The PDK used here is ASAP7 with modified .lib files: the timing, capacitance and power values were changed, while the .lef, .gds and wire RC files are unchanged. All results below are for the modified .lib, and differ from what the original PDK gives.

## config.mk

```make
export PLATFORM = asap7
export DESIGN_NAME = product_register
export DESIGN_NICKNAME = d
export VERILOG_FILES = /design/src/rtl/product_register.sv
export SDC_FILE = /design/constraint.sdc
export NUM_CORES = 1
export LEC_CHECK = 0
export BUFFER_PORTS_ARGS = -buffer_cell BUFx2_ASAP7_75t_R
export CORE_MARGIN = 2
export CORE_UTILIZATION = 29
export CORNER = TC
export DETAILED_ROUTE_END_ITERATION = 12
export HOLD_SLACK_MARGIN = 5.0
export MAX_ROUTING_LAYER = M5
export PLACE_DENSITY = 0.52
export SYNTH_ARGS = -nofsm -noshare
export SYNTH_HDL_FRONTEND = slang
export SYNTH_SLANG_ARGS = --single-unit
export TC_NLDM_LIB_FILES = /design/modified/asap7sc7p5t_AO_RVT_TT_nldm_211120.lib /design/modified/asap7sc7p5t_INVBUF_RVT_TT_nldm_220122.lib /design/modified/asap7sc7p5t_OA_RVT_TT_nldm_211120.lib /design/modified/asap7sc7p5t_SIMPLE_RVT_TT_nldm_211120.lib /design/modified/asap7sc7p5t_SEQ_RVT_TT_nldm_220123.lib
```

## constraint.sdc

```tcl
# times in ps, capacitances in fF
create_clock -name clk -period 430 [get_ports clk]
set_input_delay 43 -clock clk [delete_from_list [all_inputs] [get_ports clk]]
set_output_delay 43 -clock clk [all_outputs]
set_load 2 [all_outputs]
```

## src/rtl/product_register.sv

```systemverilog
// -----------------------------------------------------------------------------
// product_register
//
// Sequential unsigned WIDTH x WIDTH shift-add multiplier. It holds the
// 2*WIDTH-bit Product register, a WIDTH+1-bit adder and an iteration counter.
// An operation is started by a rising edge of run. It then takes WIDTH
// iterations, at one bit of the multiplier per clock. The exact 2*WIDTH-bit
// product is then held on Hi/Lo until the next start or reset.
//
// Ports
//   clk           in   1      rising-edge clock
//   rst           in   1      asynchronous active-low reset
//   run           in   1      start request (rising edge only)
//   Multiplicand  in   WIDTH  operand A, captured at start
//   Multiplier    in   WIDTH  operand B, captured at start into Lo
//   Hi            out  WIDTH  Product upper half
//   Lo            out  WIDTH  Product lower half
//   counting      out  1      iterations in progress
//   ready         out  1      Hi/Lo hold a completed result
// -----------------------------------------------------------------------------
module product_register #(
    parameter int WIDTH = 32
) (
    input  logic             clk,
    input  logic             rst,
    input  logic             run,
    input  logic [WIDTH-1:0] Multiplicand,
    input  logic [WIDTH-1:0] Multiplier,
    output logic [WIDTH-1:0] Hi,
    output logic [WIDTH-1:0] Lo,
    output logic             counting,
    output logic             ready
);

    // Counter is one bit wider than log2(WIDTH) so it can never wrap early.
    localparam int CW = $clog2(WIDTH) + 1;
    localparam logic [CW-1:0] LAST_ITER = CW'(WIDTH - 1);

    typedef enum logic [1:0] {
        S_IDLE = 2'd0,
        S_BUSY = 2'd1,
        S_DONE = 2'd2
    } state_t;

    state_t                 r_state;
    logic [2*WIDTH-1:0]     r_prod;
    logic [WIDTH-1:0]       r_mcand;
    logic [CW-1:0]          r_cnt;
    logic                   r_run_d;

    logic [WIDTH:0]         w_sum;
    logic                   w_start;

    // Adder on the upper half of Product and start-edge detection.
    always_comb begin
        w_sum   = {1'b0, r_prod[2*WIDTH-1:WIDTH]} + {1'b0, r_mcand};
        w_start = run & ~r_run_d;
    end

    // Control FSM and datapath registers.
    always_ff @(posedge clk or negedge rst) begin
        if (!rst) begin
            r_state <= S_IDLE;
            r_prod  <= {(2*WIDTH){1'b0}};
            r_mcand <= {WIDTH{1'b0}};
            r_cnt   <= {CW{1'b0}};
            r_run_d <= 1'b0;
        end else begin
            r_run_d <= run;
            case (r_state)
                S_IDLE, S_DONE: begin
                    if (w_start) begin
                        r_prod  <= {{WIDTH{1'b0}}, Multiplier};
                        r_mcand <= Multiplicand;
                        r_cnt   <= {CW{1'b0}};
                        r_state <= S_BUSY;
                    end else begin
                        r_state <= r_state;
                    end
                end
                S_BUSY: begin
                    // The adder carry becomes the new MSB, so no product bit is lost.
                    if (r_prod[0]) begin
                        r_prod <= {w_sum, r_prod[WIDTH-1:1]};
                    end else begin
                        r_prod <= {1'b0, r_prod[2*WIDTH-1:1]};
                    end
                    r_cnt <= r_cnt + CW'(1);
                    if (r_cnt == LAST_ITER) begin
                        r_state <= S_DONE;
                    end else begin
                        r_state <= S_BUSY;
                    end
                end
                default: begin
                    r_state <= S_IDLE;
                end
            endcase
        end
    end

    // Outputs are taken straight from registers; nothing depends combinationally on run.
    assign Hi       = r_prod[2*WIDTH-1:WIDTH];
    assign Lo       = r_prod[WIDTH-1:0];
    assign counting = (r_state == S_BUSY);
    assign ready    = (r_state == S_DONE);

endmodule

```

## asap7_excerpts/config.mk

```make
# From asap7/config.mk (excerpt)
# A value set with ?= is a default, which the design's own settings replace.
export DONT_USE_CELLS          = *x1p*_ASAP7* *xp*_ASAP7*
export DONT_USE_CELLS          += SDF* ICG*
export PLACE_DENSITY ?= 0.60
export MIN_ROUTING_LAYER       ?= M2
export MIN_CLK_ROUTING_LAYER   ?= M4
export MAX_ROUTING_LAYER       ?= M7
```

## asap7_excerpts/tech.lef

```lef
# From asap7/lef/asap7_tech_1x_201209.lef (excerpt)
LAYER M1
  TYPE ROUTING ;
  DIRECTION VERTICAL ;
  PITCH 0.036 ;
  WIDTH 0.018 ;
END M1
LAYER M2
  TYPE ROUTING ;
  DIRECTION HORIZONTAL ;
  WIDTH 0.018 ;
  PITCH 0.045 0.036 ;
END M2
LAYER M3
  TYPE ROUTING ;
  DIRECTION VERTICAL ;
  PITCH 0.036 ;
  WIDTH 0.018 ;
END M3
LAYER M4
  TYPE ROUTING ;
  DIRECTION HORIZONTAL ;
  PITCH 0.048 ;
  WIDTH 0.024 ;
END M4
LAYER M5
  TYPE ROUTING ;
  DIRECTION VERTICAL ;
  PITCH 0.048 ;
  WIDTH 0.024 ;
END M5
LAYER M6
  TYPE ROUTING ;
  DIRECTION HORIZONTAL ;
  PITCH 0.064 ;
  WIDTH 0.032 ;
END M6
LAYER M7
  TYPE ROUTING ;
  DIRECTION VERTICAL ;
  PITCH 0.064 ;
  WIDTH 0.032 ;
  TYPE ROUTING ;
  DIRECTION VERTICAL ;
END M7
# From asap7/lef/asap7sc7p5t_28_R_1x_220121a.lef (excerpt)
SITE asap7sc7p5t
  CLASS CORE ;
  SIZE 0.054 BY 0.270 ;
END asap7sc7p5t
```

## asap7_excerpts/setRC.tcl

```tcl
# From asap7/setRC.tcl (excerpt)
# Resistance in kohm and capacitance in fF, per um of wire. Final timing uses extracted values instead.
set_layer_rc -layer M2 -resistance 4.62311E-02 -capacitance 1.84542E-01
set_layer_rc -layer M3 -resistance 3.63251E-02 -capacitance 1.53955E-01
set_layer_rc -layer M4 -resistance 2.03083E-02 -capacitance 1.89434E-01
set_layer_rc -layer M5 -resistance 1.93005E-02 -capacitance 1.71593E-01
set_layer_rc -layer M6 -resistance 1.18619E-02 -capacitance 1.76146E-01
set_layer_rc -layer M7 -resistance 1.25311E-02 -capacitance 1.47030E-01
set_wire_rc -signal -resistance 3.23151E-02 -capacitance 1.73323E-01
set_wire_rc -clock -resistance 5.13971E-02 -capacitance 1.44549E-01
```

## asap7_excerpts/modified/cells.lib

```liberty
/* Modified .lib (not the original ASAP7 values) */
/* An excerpt, not the whole library; the values are the modified ones that the flow read. Cells:
   for some kinds of gate, the type with the most total area after synthesis of the first run. Some
   cells of the worst setup path after synthesis of the first run are included. Some of that path's
   arcs have their delay table, with only the index points near the path's slews and loads. Of an
   arc's conditions, only those that set its delay on the path are kept. Further tables are
   examples, with their first few index points only. Units and nominal conditions, the same in each
   file, are given once. Everything else is left out. */
/* /design/modified/asap7sc7p5t_AO_RVT_TT_nldm_211120.lib (modified) */
library (asap7sc7p5t_AO_RVT_TT_nldm_211120) {
  delay_model : table_lookup;
  capacitive_load_unit (1,ff);
  leakage_power_unit : "1pW";
  time_unit : "1ps";
  voltage_unit : "1V";
  input_threshold_pct_fall : 50;
  input_threshold_pct_rise : 50;
  nom_voltage : 0.7;
  output_threshold_pct_fall : 50;
  output_threshold_pct_rise : 50;
  slew_lower_threshold_pct_fall : 10;
  slew_lower_threshold_pct_rise : 10;
  slew_upper_threshold_pct_fall : 90;
  slew_upper_threshold_pct_rise : 90;
  lu_table_template (delay_template_7x7_x1) {
    variable_1 : input_net_transition;
    variable_2 : total_output_net_capacitance;
  }
  power_lut_template (power_template_7x7_x1) {
    variable_1 : input_transition_time;
    variable_2 : total_output_net_capacitance;
  }
  cell (AO21x1_ASAP7_75t_R) {
    area : 0.08748;
    leakage_power () {
      value : 84.9331;
    }
    pin (Y) {
      direction : output;
      function : "(A1 * A2) + (B)";
      internal_power () {
        related_pin : "B";
        when : "(!A1 * !A2)";
        rise_power (power_template_7x7_x1) {
          index_1 ("5, 10");
          index_2 ("0.72, 1.44");
          values ( \
            "0.157672, 0.163997", \
            "0.151183, 0.15715" \
          );
        }
      }
    }
    pin (A1) {
      direction : input;
      capacitance : 0.717272;
    }
    pin (A2) {
      direction : input;
      capacitance : 0.735326;
    }
    pin (B) {
      direction : input;
      capacitance : 0.736251;
    }
  }
  cell (AO32x1_ASAP7_75t_R) {
    area : 0.11664;
    pin (Y) {
      direction : output;
      function : "(A1 * A2 * A3) + (B1 * B2)";
      timing () {
        related_pin : "A3";
        timing_sense : positive_unate;
        timing_type : combinational;
        when : "(A1 * A2 * B1 * !B2)";
        cell_fall (delay_template_7x7_x1) {
          index_1 ("5, 10");
          index_2 ("0.72, 1.44, 2.88");
          values ( \
            "17.0131, 18.9801, 22.2165", \
            "17.8149, 19.7748, 23.0422" \
          );
        }
      }
    }
    pin (A1) {
      direction : input;
      capacitance : 0.648095;
    }
    pin (A2) {
      direction : input;
      capacitance : 0.537765;
    }
    pin (A3) {
      direction : input;
      capacitance : 0.600272;
    }
    pin (B1) {
      direction : input;
      capacitance : 0.571536;
    }
    pin (B2) {
      direction : input;
      capacitance : 0.517462;
    }
  }
}
/* /design/modified/asap7sc7p5t_INVBUF_RVT_TT_nldm_220122.lib (modified) */
library (asap7sc7p5t_INVBUF_RVT_TT_nldm_211120) {
  lu_table_template (delay_template_7x7_x1) {
    variable_1 : input_net_transition;
    variable_2 : total_output_net_capacitance;
  }
  cell (BUFx2_ASAP7_75t_R) {
    area : 0.0729;
    leakage_power () {
      value : 62.756;
    }
    pin (Y) {
      direction : output;
      function : "A";
      timing () {
        related_pin : "A";
        timing_sense : positive_unate;
        timing_type : combinational;
        cell_rise (delay_template_7x7_x1) {
          index_1 ("5, 10");
          index_2 ("1.44, 2.88");
          values ( \
            "10.969, 13.1166", \
            "12.1204, 14.2229" \
          );
        }
      }
    }
    pin (A) {
      direction : input;
      capacitance : 0.539622;
    }
  }
  cell (INVx1_ASAP7_75t_R) {
    area : 0.04374;
    leakage_power () {
      value : 28.1373;
    }
    pin (Y) {
      direction : output;
      function : "!A";
      timing () {
        related_pin : "A";
        timing_sense : negative_unate;
        timing_type : combinational;
        cell_rise (delay_template_7x7_x1) {
          index_1 ("20, 40, 80");
          index_2 ("2.88, 5.76");
          values ( \
            "16.72, 25.6414", \
            "22.3065, 31.5699", \
            "30.6052, 42.9125" \
          );
        }
      }
    }
    pin (A) {
      direction : input;
      capacitance : 0.793508;
    }
  }
}
/* /design/modified/asap7sc7p5t_OA_RVT_TT_nldm_211120.lib (modified) */
library (asap7sc7p5t_OA_RVT_TT_nldm_211120) {
  lu_table_template (delay_template_7x7_x1) {
    variable_1 : input_net_transition;
    variable_2 : total_output_net_capacitance;
  }
  cell (OA21x2_ASAP7_75t_R) {
    area : 0.10206;
    pin (Y) {
      direction : output;
      function : "(A1 * B) + (A2 * B)";
      timing () {
        related_pin : "A1";
        timing_sense : positive_unate;
        timing_type : combinational;
        cell_fall (delay_template_7x7_x1) {
          index_1 ("5, 10");
          index_2 ("1.44, 2.88");
          values ( \
            "25.7678, 29.5332", \
            "27.1261, 30.8811" \
          );
        }
      }
    }
    pin (A1) {
      direction : input;
      capacitance : 0.549137;
    }
    pin (A2) {
      direction : input;
      capacitance : 0.579042;
    }
    pin (B) {
      direction : input;
      capacitance : 0.566927;
    }
  }
  cell (OAI21x1_ASAP7_75t_R) {
    area : 0.11664;
    leakage_power () {
      value : 117.671;
    }
    pin (Y) {
      direction : output;
      function : "(!A1 * !A2) + (!B)";
    }
    pin (A1) {
      direction : input;
      capacitance : 1.10128;
    }
    pin (A2) {
      direction : input;
      capacitance : 0.942972;
    }
    pin (B) {
      direction : input;
      capacitance : 1.23818;
    }
  }
}
/* /design/modified/asap7sc7p5t_SIMPLE_RVT_TT_nldm_211120.lib (modified) */
library (asap7sc7p5t_SIMPLE_RVT_TT_nldm_211120) {
  lu_table_template (delay_template_7x7_x1) {
    variable_1 : input_net_transition;
    variable_2 : total_output_net_capacitance;
  }
  power_lut_template (power_template_7x7_x1) {
    variable_1 : input_transition_time;
    variable_2 : total_output_net_capacitance;
  }
  cell (AND2x2_ASAP7_75t_R) {
    area : 0.08748;
    leakage_power () {
      value : 70.3994;
    }
    pin (Y) {
      direction : output;
      function : "(A * B)";
      timing () {
        related_pin : "B";
        timing_sense : positive_unate;
        timing_type : combinational;
        cell_rise (delay_template_7x7_x1) {
          index_1 ("5, 10, 20");
          index_2 ("1.44, 2.88");
          values ( \
            "14.5405, 17.2498", \
            "15.7815, 18.4855", \
            "18.0676, 20.7517" \
          );
        }
      }
    }
    pin (A) {
      direction : input;
      capacitance : 0.608991;
    }
    pin (B) {
      direction : input;
      capacitance : 0.663166;
    }
  }
  cell (MAJx2_ASAP7_75t_R) {
    area : 0.13122;
    leakage_power () {
      value : 92.4213;
    }
    pin (Y) {
      direction : output;
      function : "(A * B) + (A * C) + (B * C)";
      timing () {
        related_pin : "C";
        timing_sense : positive_unate;
        timing_type : combinational;
        when : "(!A * B)";
        cell_fall (delay_template_7x7_x1) {
          index_1 ("20, 40");
          index_2 ("1.44, 2.88");
          values ( \
            "24.0206, 26.7237", \
            "27.9846, 30.679" \
          );
        }
      }
    }
    pin (A) {
      direction : input;
      capacitance : 0.615547;
    }
    pin (B) {
      direction : input;
      capacitance : 1.16154;
    }
    pin (C) {
      direction : input;
      capacitance : 0.98778;
    }
  }
  cell (NAND2x1_ASAP7_75t_R) {
    area : 0.08748;
    leakage_power () {
      value : 48.3548;
    }
    pin (Y) {
      direction : output;
      function : "(!A) + (!B)";
      timing () {
        related_pin : "A";
        timing_sense : negative_unate;
        timing_type : combinational;
        cell_rise (delay_template_7x7_x1) {
          index_1 ("5, 10");
          index_2 ("0.72, 1.44, 2.88");
          values ( \
            "10.0658, 12.9411, 18.5491", \
            "11.7297, 14.6994, 20.2887" \
          );
        }
      }
    }
    pin (A) {
      direction : input;
      capacitance : 1.0793;
    }
    pin (B) {
      direction : input;
      capacitance : 1.07946;
    }
  }
  cell (NOR2x1_ASAP7_75t_R) {
    area : 0.08748;
    leakage_power () {
      value : 68.9328;
    }
    pin (Y) {
      direction : output;
      function : "(!A * !B)";
      timing () {
        related_pin : "A";
        timing_sense : negative_unate;
        timing_type : combinational;
        cell_rise (delay_template_7x7_x1) {
          index_1 ("5, 10");
          index_2 ("0.72, 1.44, 2.88");
          values ( \
            "8.45149, 11.0064, 16.0395", \
            "9.82071, 12.3957, 17.455" \
          );
        }
      }
    }
    pin (A) {
      direction : input;
      capacitance : 1.07146;
    }
    pin (B) {
      direction : input;
      capacitance : 1.08838;
    }
  }
  cell (OR2x2_ASAP7_75t_R) {
    area : 0.08748;
    leakage_power () {
      value : 117.145;
    }
    pin (Y) {
      direction : output;
      function : "(A) + (B)";
      timing () {
        related_pin : "A";
        timing_sense : positive_unate;
        timing_type : combinational;
        cell_fall (delay_template_7x7_x1) {
          index_1 ("10, 20");
          index_2 ("1.44, 2.88, 5.76");
          values ( \
            "13.8132, 15.7304, 18.9169", \
            "15.2709, 17.1892, 20.3736" \
          );
        }
      }
    }
    pin (A) {
      direction : input;
      capacitance : 0.491515;
    }
    pin (B) {
      direction : input;
      capacitance : 0.505141;
    }
  }
  cell (TIEHIx1_ASAP7_75t_R) {
    area : 0.04374;
    leakage_power () {
      value : 0.455953;
    }
    pin (H) {
      direction : output;
      function : "1";
    }
  }
  cell (XNOR2x2_ASAP7_75t_R) {
    area : 0.16038;
    pin (Y) {
      direction : output;
      function : "(A * B) + (!A * !B)";
      timing () {
        related_pin : "B";
        timing_sense : negative_unate;
        timing_type : combinational;
        when : "!A";
        cell_fall (delay_template_7x7_x1) {
          index_1 ("5, 10, 20");
          index_2 ("1.44, 2.88");
          values ( \
            "33.4469, 37.0281", \
            "34.9008, 38.4489", \
            "37.4734, 41.0453" \
          );
        }
      }
    }
    pin (A) {
      direction : input;
      capacitance : 1.13801;
    }
    pin (B) {
      direction : input;
      capacitance : 1.10021;
    }
  }
  cell (XOR2x2_ASAP7_75t_R) {
    area : 0.16038;
    leakage_power () {
      value : 119.647;
    }
    pin (Y) {
      direction : output;
      function : "(A * !B) + (!A * B)";
      internal_power () {
        related_pin : "B";
        when : "!A";
        rise_power (power_template_7x7_x1) {
          index_1 ("5, 10, 20");
          index_2 ("1.44, 2.88, 5.76");
          values ( \
            "0.188156, 0.19404, 0.201562", \
            "0.185493, 0.191702, 0.199329", \
            "0.182845, 0.188374, 0.192802" \
          );
        }
      }
    }
    pin (A) {
      direction : input;
      capacitance : 1.07738;
    }
    pin (B) {
      direction : input;
      capacitance : 1.13728;
    }
  }
}
/* /design/modified/asap7sc7p5t_SEQ_RVT_TT_nldm_220123.lib (modified) */
library (asap7sc7p5t_SEQ_RVT_TT_nldm_220123) {
  lu_table_template (delay_template_7x7) {
    variable_1 : input_net_transition;
    variable_2 : total_output_net_capacitance;
  }
  power_lut_template (passive_power_template_7x1) {
    variable_1 : input_transition_time;
  }
  cell (DFFASRHQNx1_ASAP7_75t_R) {
    area : 0.37908;
    leakage_power () {
      value : 164.476;
    }
    pin (QN) {
      direction : output;
      function : "IQN";
      timing () {
        related_pin : "CLK";
        timing_sense : non_unate;
        timing_type : rising_edge;
        cell_fall (delay_template_7x7) {
          index_1 ("5, 10");
          index_2 ("0.72, 1.44, 2.88");
          values ( \
            "36.0982, 40.1118, 46.3791", \
            "37.2792, 41.302, 47.5723" \
          );
        }
      }
    }
    pin (CLK) {
      direction : input;
      capacitance : 0.472157;
      internal_power () {
        when : "(!D * !RESETN * !SETN * !QN)";
        rise_power (passive_power_template_7x1) {
          index_1 ("5, 10");
          values ( \
            "0.267014, 0.264108" \
          );
        }
      }
    }
    pin (D) {
      direction : input;
      capacitance : 0.572913;
    }
    pin (RESETN) {
      direction : input;
      capacitance : 0.754586;
    }
    pin (SETN) {
      direction : input;
      capacitance : 1.10104;
    }
    ff (IQN,IQNN) {
      clear : "!SETN";
      clocked_on : "CLK";
      next_state : "!D";
      preset : "!RESETN";
    }
  }
}
```

# results with the modified .lib
Yosys cells after proc, flatten, opt, wreduce, memory -nomap -nowiden
Index checks and enable logic that the tools add are counted.

Flip-flop bits (word level): 105.

Add/subtract/negate cells: 2. Equality and inequality tests: 4. Mux-type cells: 8. Bitwise logic cells: 2. Reduce and logical (&&, ||, !) cells: 5.

Operator list (count): two-way mux 64 bit (2); case mux 64 bit (2 select lines) (1); adder 32 x 32 -> 33 bit (1); case mux 6 bit (2 select lines) (1); adder 6 x 1 -> 6 bit, second input constant (1); equality test 6 x 5 -> 1 bit, second input constant (1); two-way mux 6 bit (1); two-way mux 2 bit (2); case mux 2 bit (2 select lines) (1); AND reduction 2 bit (2); equality test 2 x 1 -> 1 bit, second input constant (1); equality test 2 bit, second input constant (1); logical NOT 2 bit (1); inequality test 2 bit, second input constant (1); nonzero test 2 bit (1); OR reduction 2 bit (1); bitwise AND 1 bit (1); inverter 1 bit (1).

Longest topological paths before layout
Gate-level depths: netlist of the first run.

Depth in word-level cells: 4. Gate-level depth with buffers: 11. Gate-level depth less buffers: 11.

Least setup slack after synthesis of the first run
Ideal clock, no wire load.

Kind: register -> register. Start: register r_prod[33]. End: register r_prod[41]. Library setup time: 5.3 ps. Data arrival time: 313.7 ps. Required time: 424.7 ps. Path slack: 111.0 ps. Cell stages (with the launch flop): 12. Buffers on the path: 0. Period minus slack after synthesis: 319.0 ps. Path through: DFFASRHQNx1 INVx1 FAx1 MAJx2 OA221x2 OR2x2 OA21x2 OA21x2 XNOR2x2 AND2x2 XNOR2x2 AO32x1.

Cells in the longest elaborated chain, start to end: 3.

Ends and longest elaborated chain: start: declaration (RTL line 46) `logic [2*WIDTH-1:0] r_prod;`; start signal: assignment (RTL line 64) `r_prod <= {(2*WIDTH){1'b0}};`; start signal: assignment (RTL line 73) `r_prod <= {{WIDTH{1'b0}}, Multiplier};`; start signal: assignment (RTL line 84) `r_prod <= {w_sum, r_prod[WIDTH-1:1]};`; adder 32 x 32 -> 33 bit (RTL line 56) `w_sum = {1'b0, r_prod[2*WIDTH-1:WIDTH]} + {1'b0, r_mcand};`; two-way mux 64 bit (RTL line 83) `if (r_prod[0]) begin`; case mux 64 bit (2 select lines) (RTL line 70) `case (r_state)`.

No other way between the ends. A chain may end at the register's enable or synchronous reset.

Worst setup path in the final report of the first run
Start: register r_mcand[14]. End: register r_prod[56].

Cells in the longest elaborated chain, start to end: 3.

Ends and longest elaborated chain: start: declaration (RTL line 47) `logic [WIDTH-1:0] r_mcand;`; start signal: assignment (RTL line 65) `r_mcand <= {WIDTH{1'b0}};`; start signal: assignment (RTL line 74) `r_mcand <= Multiplicand;`; adder 32 x 32 -> 33 bit (RTL line 56); two-way mux 64 bit (RTL line 83); case mux 64 bit (2 select lines) (RTL line 70); end signal: assignment (RTL line 73); end signal: assignment (RTL line 84); end signal: assignment (RTL line 86) `r_prod <= {1'b0, r_prod[2*WIDTH-1:1]};`.

No other way between the ends.

Cells and area after synthesis of the first run, for the excerpt's cell types
Cells by type: DFFASRHQNx1 (count 105, total area 39.803 µm²); AO21x1 (count 77, total area 6.736 µm²); AO32x1 (count 48, total area 5.599 µm²); XOR2x2 (count 31, total area 4.972 µm²); BUFx2 (count 66, total area 4.811 µm²); NAND2x1 (count 52, total area 4.549 µm²); XNOR2x2 (count 26, total area 4.170 µm²); INVx1 (count 90, total area 3.937 µm²); OAI21x1 (count 31, total area 3.616 µm²); MAJx2 (count 27, total area 3.543 µm²); NOR2x1 (count 39, total area 3.412 µm²); AND2x2 (count 36, total area 3.149 µm²); OR2x2 (count 33, total area 2.887 µm²); OA21x2 (count 28, total area 2.858 µm²); TIEHIx1 (count 1, total area 0.044 µm²); types not in the excerpt (27) (count 167, total area 20.310 µm²); total (count 857, total area 114.395 µm²).

Cell delays on the worst setup path before layout of the first run
Ideal clock, no wire load.

Kind: register -> register. Clock arrival at the launching flip-flop: 0.0 ps.

Arcs: DFFASRHQNx1 (arc CLK to QN, edge in and out rise to fall, input transition 0.0 ps, fanout 3, load 1.93 fF, arc delay 41.0 ps); INVx1 (arc A to Y, edge in and out fall to rise, input transition 21.6 ps, fanout 4, load 5.11 fF, arc delay 24.1 ps); FAx1 (arc A to CON, edge in and out rise to fall, input transition 37.8 ps, fanout 2, load 1.96 fF, arc delay 22.9 ps); MAJx2 (arc C to Y, edge in and out fall to fall, input transition 30.5 ps, fanout 4, load 2.86 fF, arc delay 28.8 ps); OA221x2 (arc B2 to Y, edge in and out fall to fall, input transition 13.2 ps, fanout 2, load 1.03 fF, arc delay 35.7 ps); OR2x2 (arc A to Y, edge in and out fall to fall, input transition 13.3 ps, fanout 3, load 2.01 fF, arc delay 15.1 ps); OA21x2 (arc A1 to Y, edge in and out fall to fall, input transition 7.3 ps, fanout 2, load 1.71 fF, arc delay 27.1 ps); OA21x2 (arc A2 to Y, edge in and out fall to fall, input transition 13.2 ps, fanout 1, load 0.98 fF, arc delay 27.0 ps); XNOR2x2 (arc B to Y, edge in and out fall to rise, input transition 10.6 ps, fanout 1, load 0.66 fF, arc delay 27.6 ps); AND2x2 (arc B to Y, edge in and out rise to rise, input transition 9.2 ps, fanout 1, load 1.10 fF, arc delay 14.9 ps); XNOR2x2 (arc B to Y, edge in and out rise to fall, input transition 8.0 ps, fanout 1, load 0.59 fF, arc delay 32.2 ps); AO32x1 (arc A3 to Y, edge in and out fall to fall, input transition 9.0 ps, fanout 1, load 0.57 fF, arc delay 17.2 ps).

Data arrival time: 313.7 ps. Required time: 424.7 ps. Path slack: 111.0 ps.

# results with the modified .lib
==> results of run 1 <==
==> cells in the final DEF (no fill, tap or decap), types with 4 or more instances in the layout <==
| cell | netlist | final |
|---|---|---|
| OA22x2_ASAP7_75t_R | 4 | 4 |
| XOR2x2_ASAP7_75t_R | 31 | 31 |
| TIEHIx1_ASAP7_75t_R | 1 | 105 |
| OA211x2_ASAP7_75t_R | 24 | 24 |
| NOR2x1_ASAP7_75t_R | 39 | 39 |
| OR2x2_ASAP7_75t_R | 33 | 33 |
| OAI22x1_ASAP7_75t_R | 5 | 5 |
| INVx1_ASAP7_75t_R | 90 | 89 |
| AOI211x1_ASAP7_75t_R | 4 | 4 |
| AO32x1_ASAP7_75t_R | 48 | 48 |
| MAJx2_ASAP7_75t_R | 27 | 27 |
| BUFx4_ASAP7_75t_R | 0 | 9 |
| AND4x1_ASAP7_75t_R | 11 | 11 |
| NAND3x1_ASAP7_75t_R | 8 | 8 |
| AND2x2_ASAP7_75t_R | 36 | 36 |
| BUFx3_ASAP7_75t_R | 4 | 8 |
| OA21x2_ASAP7_75t_R | 28 | 28 |
| AO21x1_ASAP7_75t_R | 77 | 77 |
| OAI21x1_ASAP7_75t_R | 31 | 31 |
| BUFx2_ASAP7_75t_R | 66 | 155 |
| OR3x1_ASAP7_75t_R | 31 | 31 |
| NAND2x1_ASAP7_75t_R | 52 | 52 |
| DFFASRHQNx1_ASAP7_75t_R | 105 | 105 |
| AOI21x1_ASAP7_75t_R | 19 | 19 |
| AND3x1_ASAP7_75t_R | 15 | 15 |
| XNOR2x2_ASAP7_75t_R | 26 | 26 |
| OR4x1_ASAP7_75t_R | 10 | 10 |
==> cell families after synthesis <==
logic type      Yosys count  synth area share, %
simple gates            239                 19.2
buf+inv                 167                 8.79
flops                   105                 34.8
other cells               1               0.0382
fa+ha+maj                28                 3.28
xor+xnor                 60                 8.45
compound gates          257                 25.5
==> path summary, 6_finish.rpt <==
kind | startpoint | end | slack, ps | depth (start not counted)
worst min-delay path | rst | r_prod[24]$_DFFE_PN0P_ | 9 | 1
max in group asynchronous | rst | r_prod[55]$_DFFE_PN0P_ | 332 | 2
worst min register to register | r_prod[12]$_DFFE_PN0P_ | r_prod[11]$_DFFE_PN0P_ | 38 | 1
worst max-delay path | r_mcand[14]$_DFFE_PN0P_ | r_prod[56]$_DFFE_PN0P_ | 94 | 9
worst max register to register | r_mcand[14]$_DFFE_PN0P_ | r_prod[56]$_DFFE_PN0P_ | 94 | 9
min in group clk | run | r_run_d$_DFF_PN0_ | 10 | 2
==> layout make-up <==
| class | count | share of cell area [%] |
|---|---|---|
| multi-input cells | 584 | 49.2 |
| flip-flops and latches | 105 | 30.4 |
| repair buffers | 164 | 9.33 |
| tie cells | 105 | 3.51 |
| well taps | 144 | 3.20 |
| inverters | 90 | 3.02 |
| clock buffers | 10 | 0.757 |
| clock inverters | 6 | 0.590 |
==> routing by layer <==
metal,part of all wire [%],routed length (um),up-vias,track usage [%]
M2,40,1240,4965,14.9
M5,2.6,81,0,1.35
M7,0,0,-,-
M1,-,-,3247,-
M6,0,0,0,-
M3,45,1390,477,12.1
M4,12,380,72,3.89
==> critical path, delay by kind of cell, from the launching register on <==
family,cells,cell delay [ps]
compound gates,4,143
xor+xnor,2,71
flops,1,66
simple gates,3,51
==> flip-flops by register name, summed over array words and instances (netlist names) <==
register,count
r_prod,64
r_mcand,32
r_cnt,6
r_state,2
r_run_d,1
==> metrics by stage <==
stage	instances	total power, mW	util (%)
after global placement	1170	2.95	33.2
after CTS	1200	3.13	33.9
after global routing	1208	3.24	34.1
after detailed placement	1170	2.95	33.2
final	1208	3.12	34.1
after floorplan	961	2.73	-
==> power breakdown <==
part,switching [mW],total (mW),internal (mW),leakage (nW)
sequential,0.256,0.757,0.500,10.4
clock,0.116,0.174,0.0587,0.899
combinational,0.949,2.19,1.24,41.9
==> synth_stat cells, types with 10 or more instances <==
cell | count | area, um^2
BUFx2_ASAP7_75t_R | 66 | 4.81
XOR2x2_ASAP7_75t_R | 31 | 4.97
AND4x1_ASAP7_75t_R | 11 | 1.12
INVx1_ASAP7_75t_R | 90 | 3.94
OA21x2_ASAP7_75t_R | 28 | 2.86
AOI21x1_ASAP7_75t_R | 19 | 2.22
AO32x1_ASAP7_75t_R | 48 | 5.60
MAJx2_ASAP7_75t_R | 27 | 3.54
OAI21x1_ASAP7_75t_R | 31 | 3.62
AND3x1_ASAP7_75t_R | 15 | 1.31
NOR2x1_ASAP7_75t_R | 39 | 3.41
AND2x2_ASAP7_75t_R | 36 | 3.15
OR3x1_ASAP7_75t_R | 31 | 2.71
DFFASRHQNx1_ASAP7_75t_R | 105 | 39.8
NAND2x1_ASAP7_75t_R | 52 | 4.55
AO21x1_ASAP7_75t_R | 77 | 6.74
OR2x2_ASAP7_75t_R | 33 | 2.89
OA211x2_ASAP7_75t_R | 24 | 2.80
XNOR2x2_ASAP7_75t_R | 26 | 4.17
OR4x1_ASAP7_75t_R | 10 | 1.02
==> flow_metrics.tcl, run 1 <==
set metrics [dict create \
    status "finished clean" \
    syn-cell-area_um2 114 \
    slew_viol_final 0 \
    critical_path.max_fanout 7 \
    detail_route.first_pass.iterations 4 \
    gp_congestion 0.627 \
    post_route_cells_drive_above_1_share_pct 37.7 \
    power.density_nw_per_um2 23800 \
    max-slew-margin-rel_pct 52.9 \
    critical_path_required_ps 472 \
    yosysSeqAreaShare_pct 34.8 \
    criticalPathCategory "reg -> reg" \
    ff_latch_area_um2 39.8 \
    fp.coreArea_um2 384 \
    holdBufCountCts 14 \
    drt-wirelength-per-cell_um 2.56 \
    final_min_period_over_clock_period_pct 78.1 \
    multi_input_comb_area_um2 64.5 \
    detail_route.vias_per_cell 7.25 \
    worst_path_most_repeated_cell "OA221x2_ASAP7_75t_R" \
    ys_ff_latch 105 \
    setup.worst_path.end_class "register" \
    hold_path_class "in -> async" \
    tritoncts "built" \
    worst_pin_slew_ps 151 \
    areaGrowthSynthToFinish_pct 14.5 \
    synth_flop_cell "DFFASRHQNx1_ASAP7_75t_R" \
    grt_first_pass_wirelength_um 4620 \
    synthArstFlopShare_pct 100 \
    fillerInstances 1928 \
    report.final.hold_viol_count 0 \
    setup_slack_ps 94.2 \
    static-leakage-power_nw 53.1 \
    fin_nets 1127 \
    pre_cts_ws_ps 98.8 \
    hpwl_um 2280 \
    syn_area_per_cell_um2 0.133 \
    drt_first_iter_violations 227 \
    timing.critical_path.arrival_ps 378 \
    vias 8761 \
    remaining_drc_errors 0 \
    ctsLongestPathBuffers 2 \
    fin_hold_ws_ps 8.56 \
    cts.sinks 105 \
    timing.fmax_mhz 2980 \
    die-area_um2 569 \
    drt-total-wl_um 3100 \
    cts_root_buf "BUFx4_ASAP7_75t_R" \
    globalRouteOverflowTotal 0 \
    grt_setup_unrepaired "no" \
    grt_start_max_net_pins 75 \
    fin_worst_skew_ps 5.16 \
    num_antenna_cells 0 \
    io_pins 133 \
    worstSetupStartpointType "register" \
    post_dp_cell_area_um2 128 \
    critPathMaxStageDelay_ps 66 \
    final_setup_viols 0 \
    layout_min_cycle_time_ps 336 \
    netlist_instances 857 \
    max_cap_viol_count 0 \
    final_cell_area_um2 131 \
    grt_pass1_vias 7944 \
    initial_utilization_pct 29.8 \
    timing.setup.tns_ps 0 \
    place.port_buffers 132 \
    cpMaxStageDelayCell "DFFASRHQNx1_ASAP7_75t_R" \
    route.antenna.remaining_nets 0 \
    cts_post_setup_buffers_inserted 0 \
    number_of_buffers_created_by_cts 9 \
    placementRows 72 \
    timing.critical_path.cells "XOR2x2 -> NAND2x1 -> OR2x2 -> OA221x2 -> OA21x2 -> OA221x2 -> OR3x1 -> XNOR2x1 -> AO32x1" \
    grt_util_all_layers_pct 8.53 \
    clk_transition_reported_paths_ps 23 \
    synth_cell_type_count 42 \
    clock_tree.htree_level_count 3 \
    vdd_drop_max_v 0.00478 \
    post_cts_sizing 0 \
    floorplan.die.height_um 23.9 \
    clk_latency_ps 47 \
    yosysWarningCount 1 \
    dieWidth_um 23.9 \
]
Power figures use the tool's default switching activity.
==> run 2: changes to the inputs <==
==> constraint.sdc (replaced) <==
# times in ps, capacitances in fF
create_clock -name clk -period 340 [get_ports clk]
set_input_delay 34 -clock clk [delete_from_list [all_inputs] [get_ports clk]]
set_output_delay 34 -clock clk [all_outputs]
set_load 2 [all_outputs]
# results with the modified .lib
==> run 2 against run 1 <==
Against the previous run:
- non-clock buffer count increased by 83
- core utilization increased by 1.9 points
- register-to-register slack got worse by 82 ps
- routed wire length increased by 1.8%
- largest cell class unchanged
==> flow_metrics.tcl, run 2 (synthesis results as in run 1) <==
set metrics [dict create \
    status "finished clean" \
    fp.coreArea_um2 384 \
    tritoncts "built" \
    place.port_buffers 132 \
    fin_worst_skew_ps 5.34 \
    final_min_period_over_clock_period_pct 96.4 \
    critical_path.max_fanout 7 \
    drt_first_iter_violations 167 \
    grtUsagem2_pct 15.3 \
    slew_viol_final 0 \
    clk_latency_ps 48 \
    timing.fmax_mhz 3050 \
    cts.sinks 105 \
    detail_route.vias_per_cell 6.95 \
    areaGrowthSynthToFinish_pct 20.8 \
    max-slew-margin-rel_pct 54.2 \
    drt-wirelength-per-cell_um 2.44 \
    post_route_cells_drive_above_1_share_pct 42.2 \
    max_reg_flops 64 \
    grt_util_all_layers_pct 8.70 \
    die-area_um2 569 \
    cts_root_buf "BUFx4_ASAP7_75t_R" \
    detail_route.first_pass.iterations 4 \
    critical_path_required_ps 375 \
    floorplan.die.height_um 23.9 \
    largest_register "r_prod" \
    final_setup_viols 0 \
    layout_commonest_cell "BUFx2_ASAP7_75t_R" \
    clock_tree.htree_level_count 3 \
    grt_first_pass_wirelength_um 4720 \
    vdd_drop_max_v 0.00624 \
    critPathMaxStageDelay_ps 61 \
    timing.critical_path.cells "XOR2x2 -> AND4x1 -> NAND2x1 -> OA33x2 -> AND2x2 -> OA21x2 -> OA21x2 -> OAI21x1 -> AO32x1" \
    placementRows 72 \
    fin_nets 1210 \
    worst_path_most_repeated_cell "OA21x2_ASAP7_75t_R" \
    report.final.hold_viol_count 0 \
    post_cts_sizing 0 \
    grt_setup_unrepaired "no" \
    number_of_buffers_created_by_cts 9 \
    largest_registers "r_prod x64, r_mcand x32, r_cnt x6" \
    max_cap_viol_count 0 \
    setup.worst_path.end_class "register" \
    remaining_drc_errors 0 \
    grt.m3_usage_pct 12.6 \
    power.density_nw_per_um2 29600 \
    worstSetupStartpointType "register" \
    commonest_cells_after_routing_fill_and_taps_aside "200 x BUFx2_ASAP7_75t_R, 105 x DFFASRHQNx1_ASAP7_75t_R, 105 x TIEHIx1_ASAP7_75t_R" \
    timing.critical_path.arrival_ps 362 \
    static-leakage-power_nw 56.8 \
    drt-total-wl_um 3150 \
    timing.setup.tns_ps 0 \
    globalRouteOverflowTotal 0 \
    ctsLongestPathBuffers 2 \
    worst_pin_slew_ps 147 \
    grt_start_max_net_pins 81 \
    io_pins 133 \
    hpwl_um 2380 \
    hold_depth 3 \
    grt-busiest-layer "M2" \
    initial_utilization_pct 29.8 \
    gp_congestion 0.629 \
    grt_util_m4_pct 3.55 \
    num_antenna_cells 0 \
    vias 8975 \
    cpMaxStageDelayCell "DFFASRHQNx1_ASAP7_75t_R" \
    dieWidth_um 23.9 \
    ff2ff_path_depth 9 \
    grt_pass1_vias 8181 \
    clk_transition_reported_paths_ps 23 \
    fin_hold_ws_ps 9.34 \
    criticalPathCategory "reg -> reg" \
    layout_min_cycle_time_ps 328 \
    hold_path_class "in -> reg" \
    route.antenna.remaining_nets 0 \
]
-- run 2: layer usage --
layer / vias up / share of wire [%] / routed length (um)
M7: - / 0 / 0
M6: 0 / 0 / 0
M5: 0 / 2.5 / 80
M4: 69 / 11 / 335
M3: 444 / 46 / 1440
M2: 5051 / 41 / 1300
M1: 3411 / - / -
-- run 2: path summary, 6_finish.rpt --
check | slack, ps | start | end
max | 12 | r_prod[41]$_DFFE_PN0P_ | r_prod[63]$_DFFE_PN0P_
min | 9 | Multiplicand[29] | r_mcand[29]$_DFFE_PN0P_
max reg2reg | 12 | r_prod[41]$_DFFE_PN0P_ | r_prod[63]$_DFFE_PN0P_
min reg2reg | 34 | r_prod[12]$_DFFE_PN0P_ | r_prod[11]$_DFFE_PN0P_
max in group asynchronous | 231 | rst | r_mcand[25]$_DFFE_PN0P_
min in group asynchronous | 14 | rst | r_prod[25]$_DFFE_PN0P_
-- run 2: area by class of cell --
type	count	area, um^2
fillers	1949	246
multi-input cells	584	64.5
flip-flops and latches	105	39.8
repair buffers	247	19.0
tie cells	105	4.59
well taps	144	4.20
inverters	90	3.95
clock buffers	10	1.24
clock inverters	6	0.948
-- run 2: stage by stage --
| stage | cells | power, mW | instance area, um^2 | utilization, % | setup slack (ps) |
|---|---|---|---|---|---|
| 3_5_place_dp | 1207 | 3.86 | 131 | 34.1 | 18.3 |
| 2_1_floorplan | 961 | 3.45 | 119 | - | 21.0 |
| 4_1_cts | 1277 | 4.11 | 137 | 35.7 | 12.3 |
| 3_3_place_gp | 1207 | 3.85 | 131 | 34.1 | 20.3 |
| 6_report | 1291 | 4.09 | 138 | 36.0 | 12.4 |
| 5_1_grt | 1291 | 4.25 | 138 | 36.0 | 3.90 |
-- run 2: timing repair --
item / 4_1_cts / 5_1_grt
hold endpoints to repair: 69 / 15
hold buffers: 54 / 14
setup buffers: 0 / 0
-- run 2: critical path, delay by kind of cell, from the launching register on --
kind / cells / cell delay [ps]
AOI/OAI and AO/OA: 5 / 133
xor gates and xnor gates: 1 / 51
DFF: 1 / 61
and+or+nand+nor: 3 / 69
-- run 2: report_power, final --
group          total [mW]  leakage, nW  internal, mW  switching, mW
sequential          0.849         10.4         0.632          0.217
clock               0.241         1.07        0.0921          0.149
combinational        3.00         45.4          1.67           1.33
total                4.09         56.8          2.39           1.70
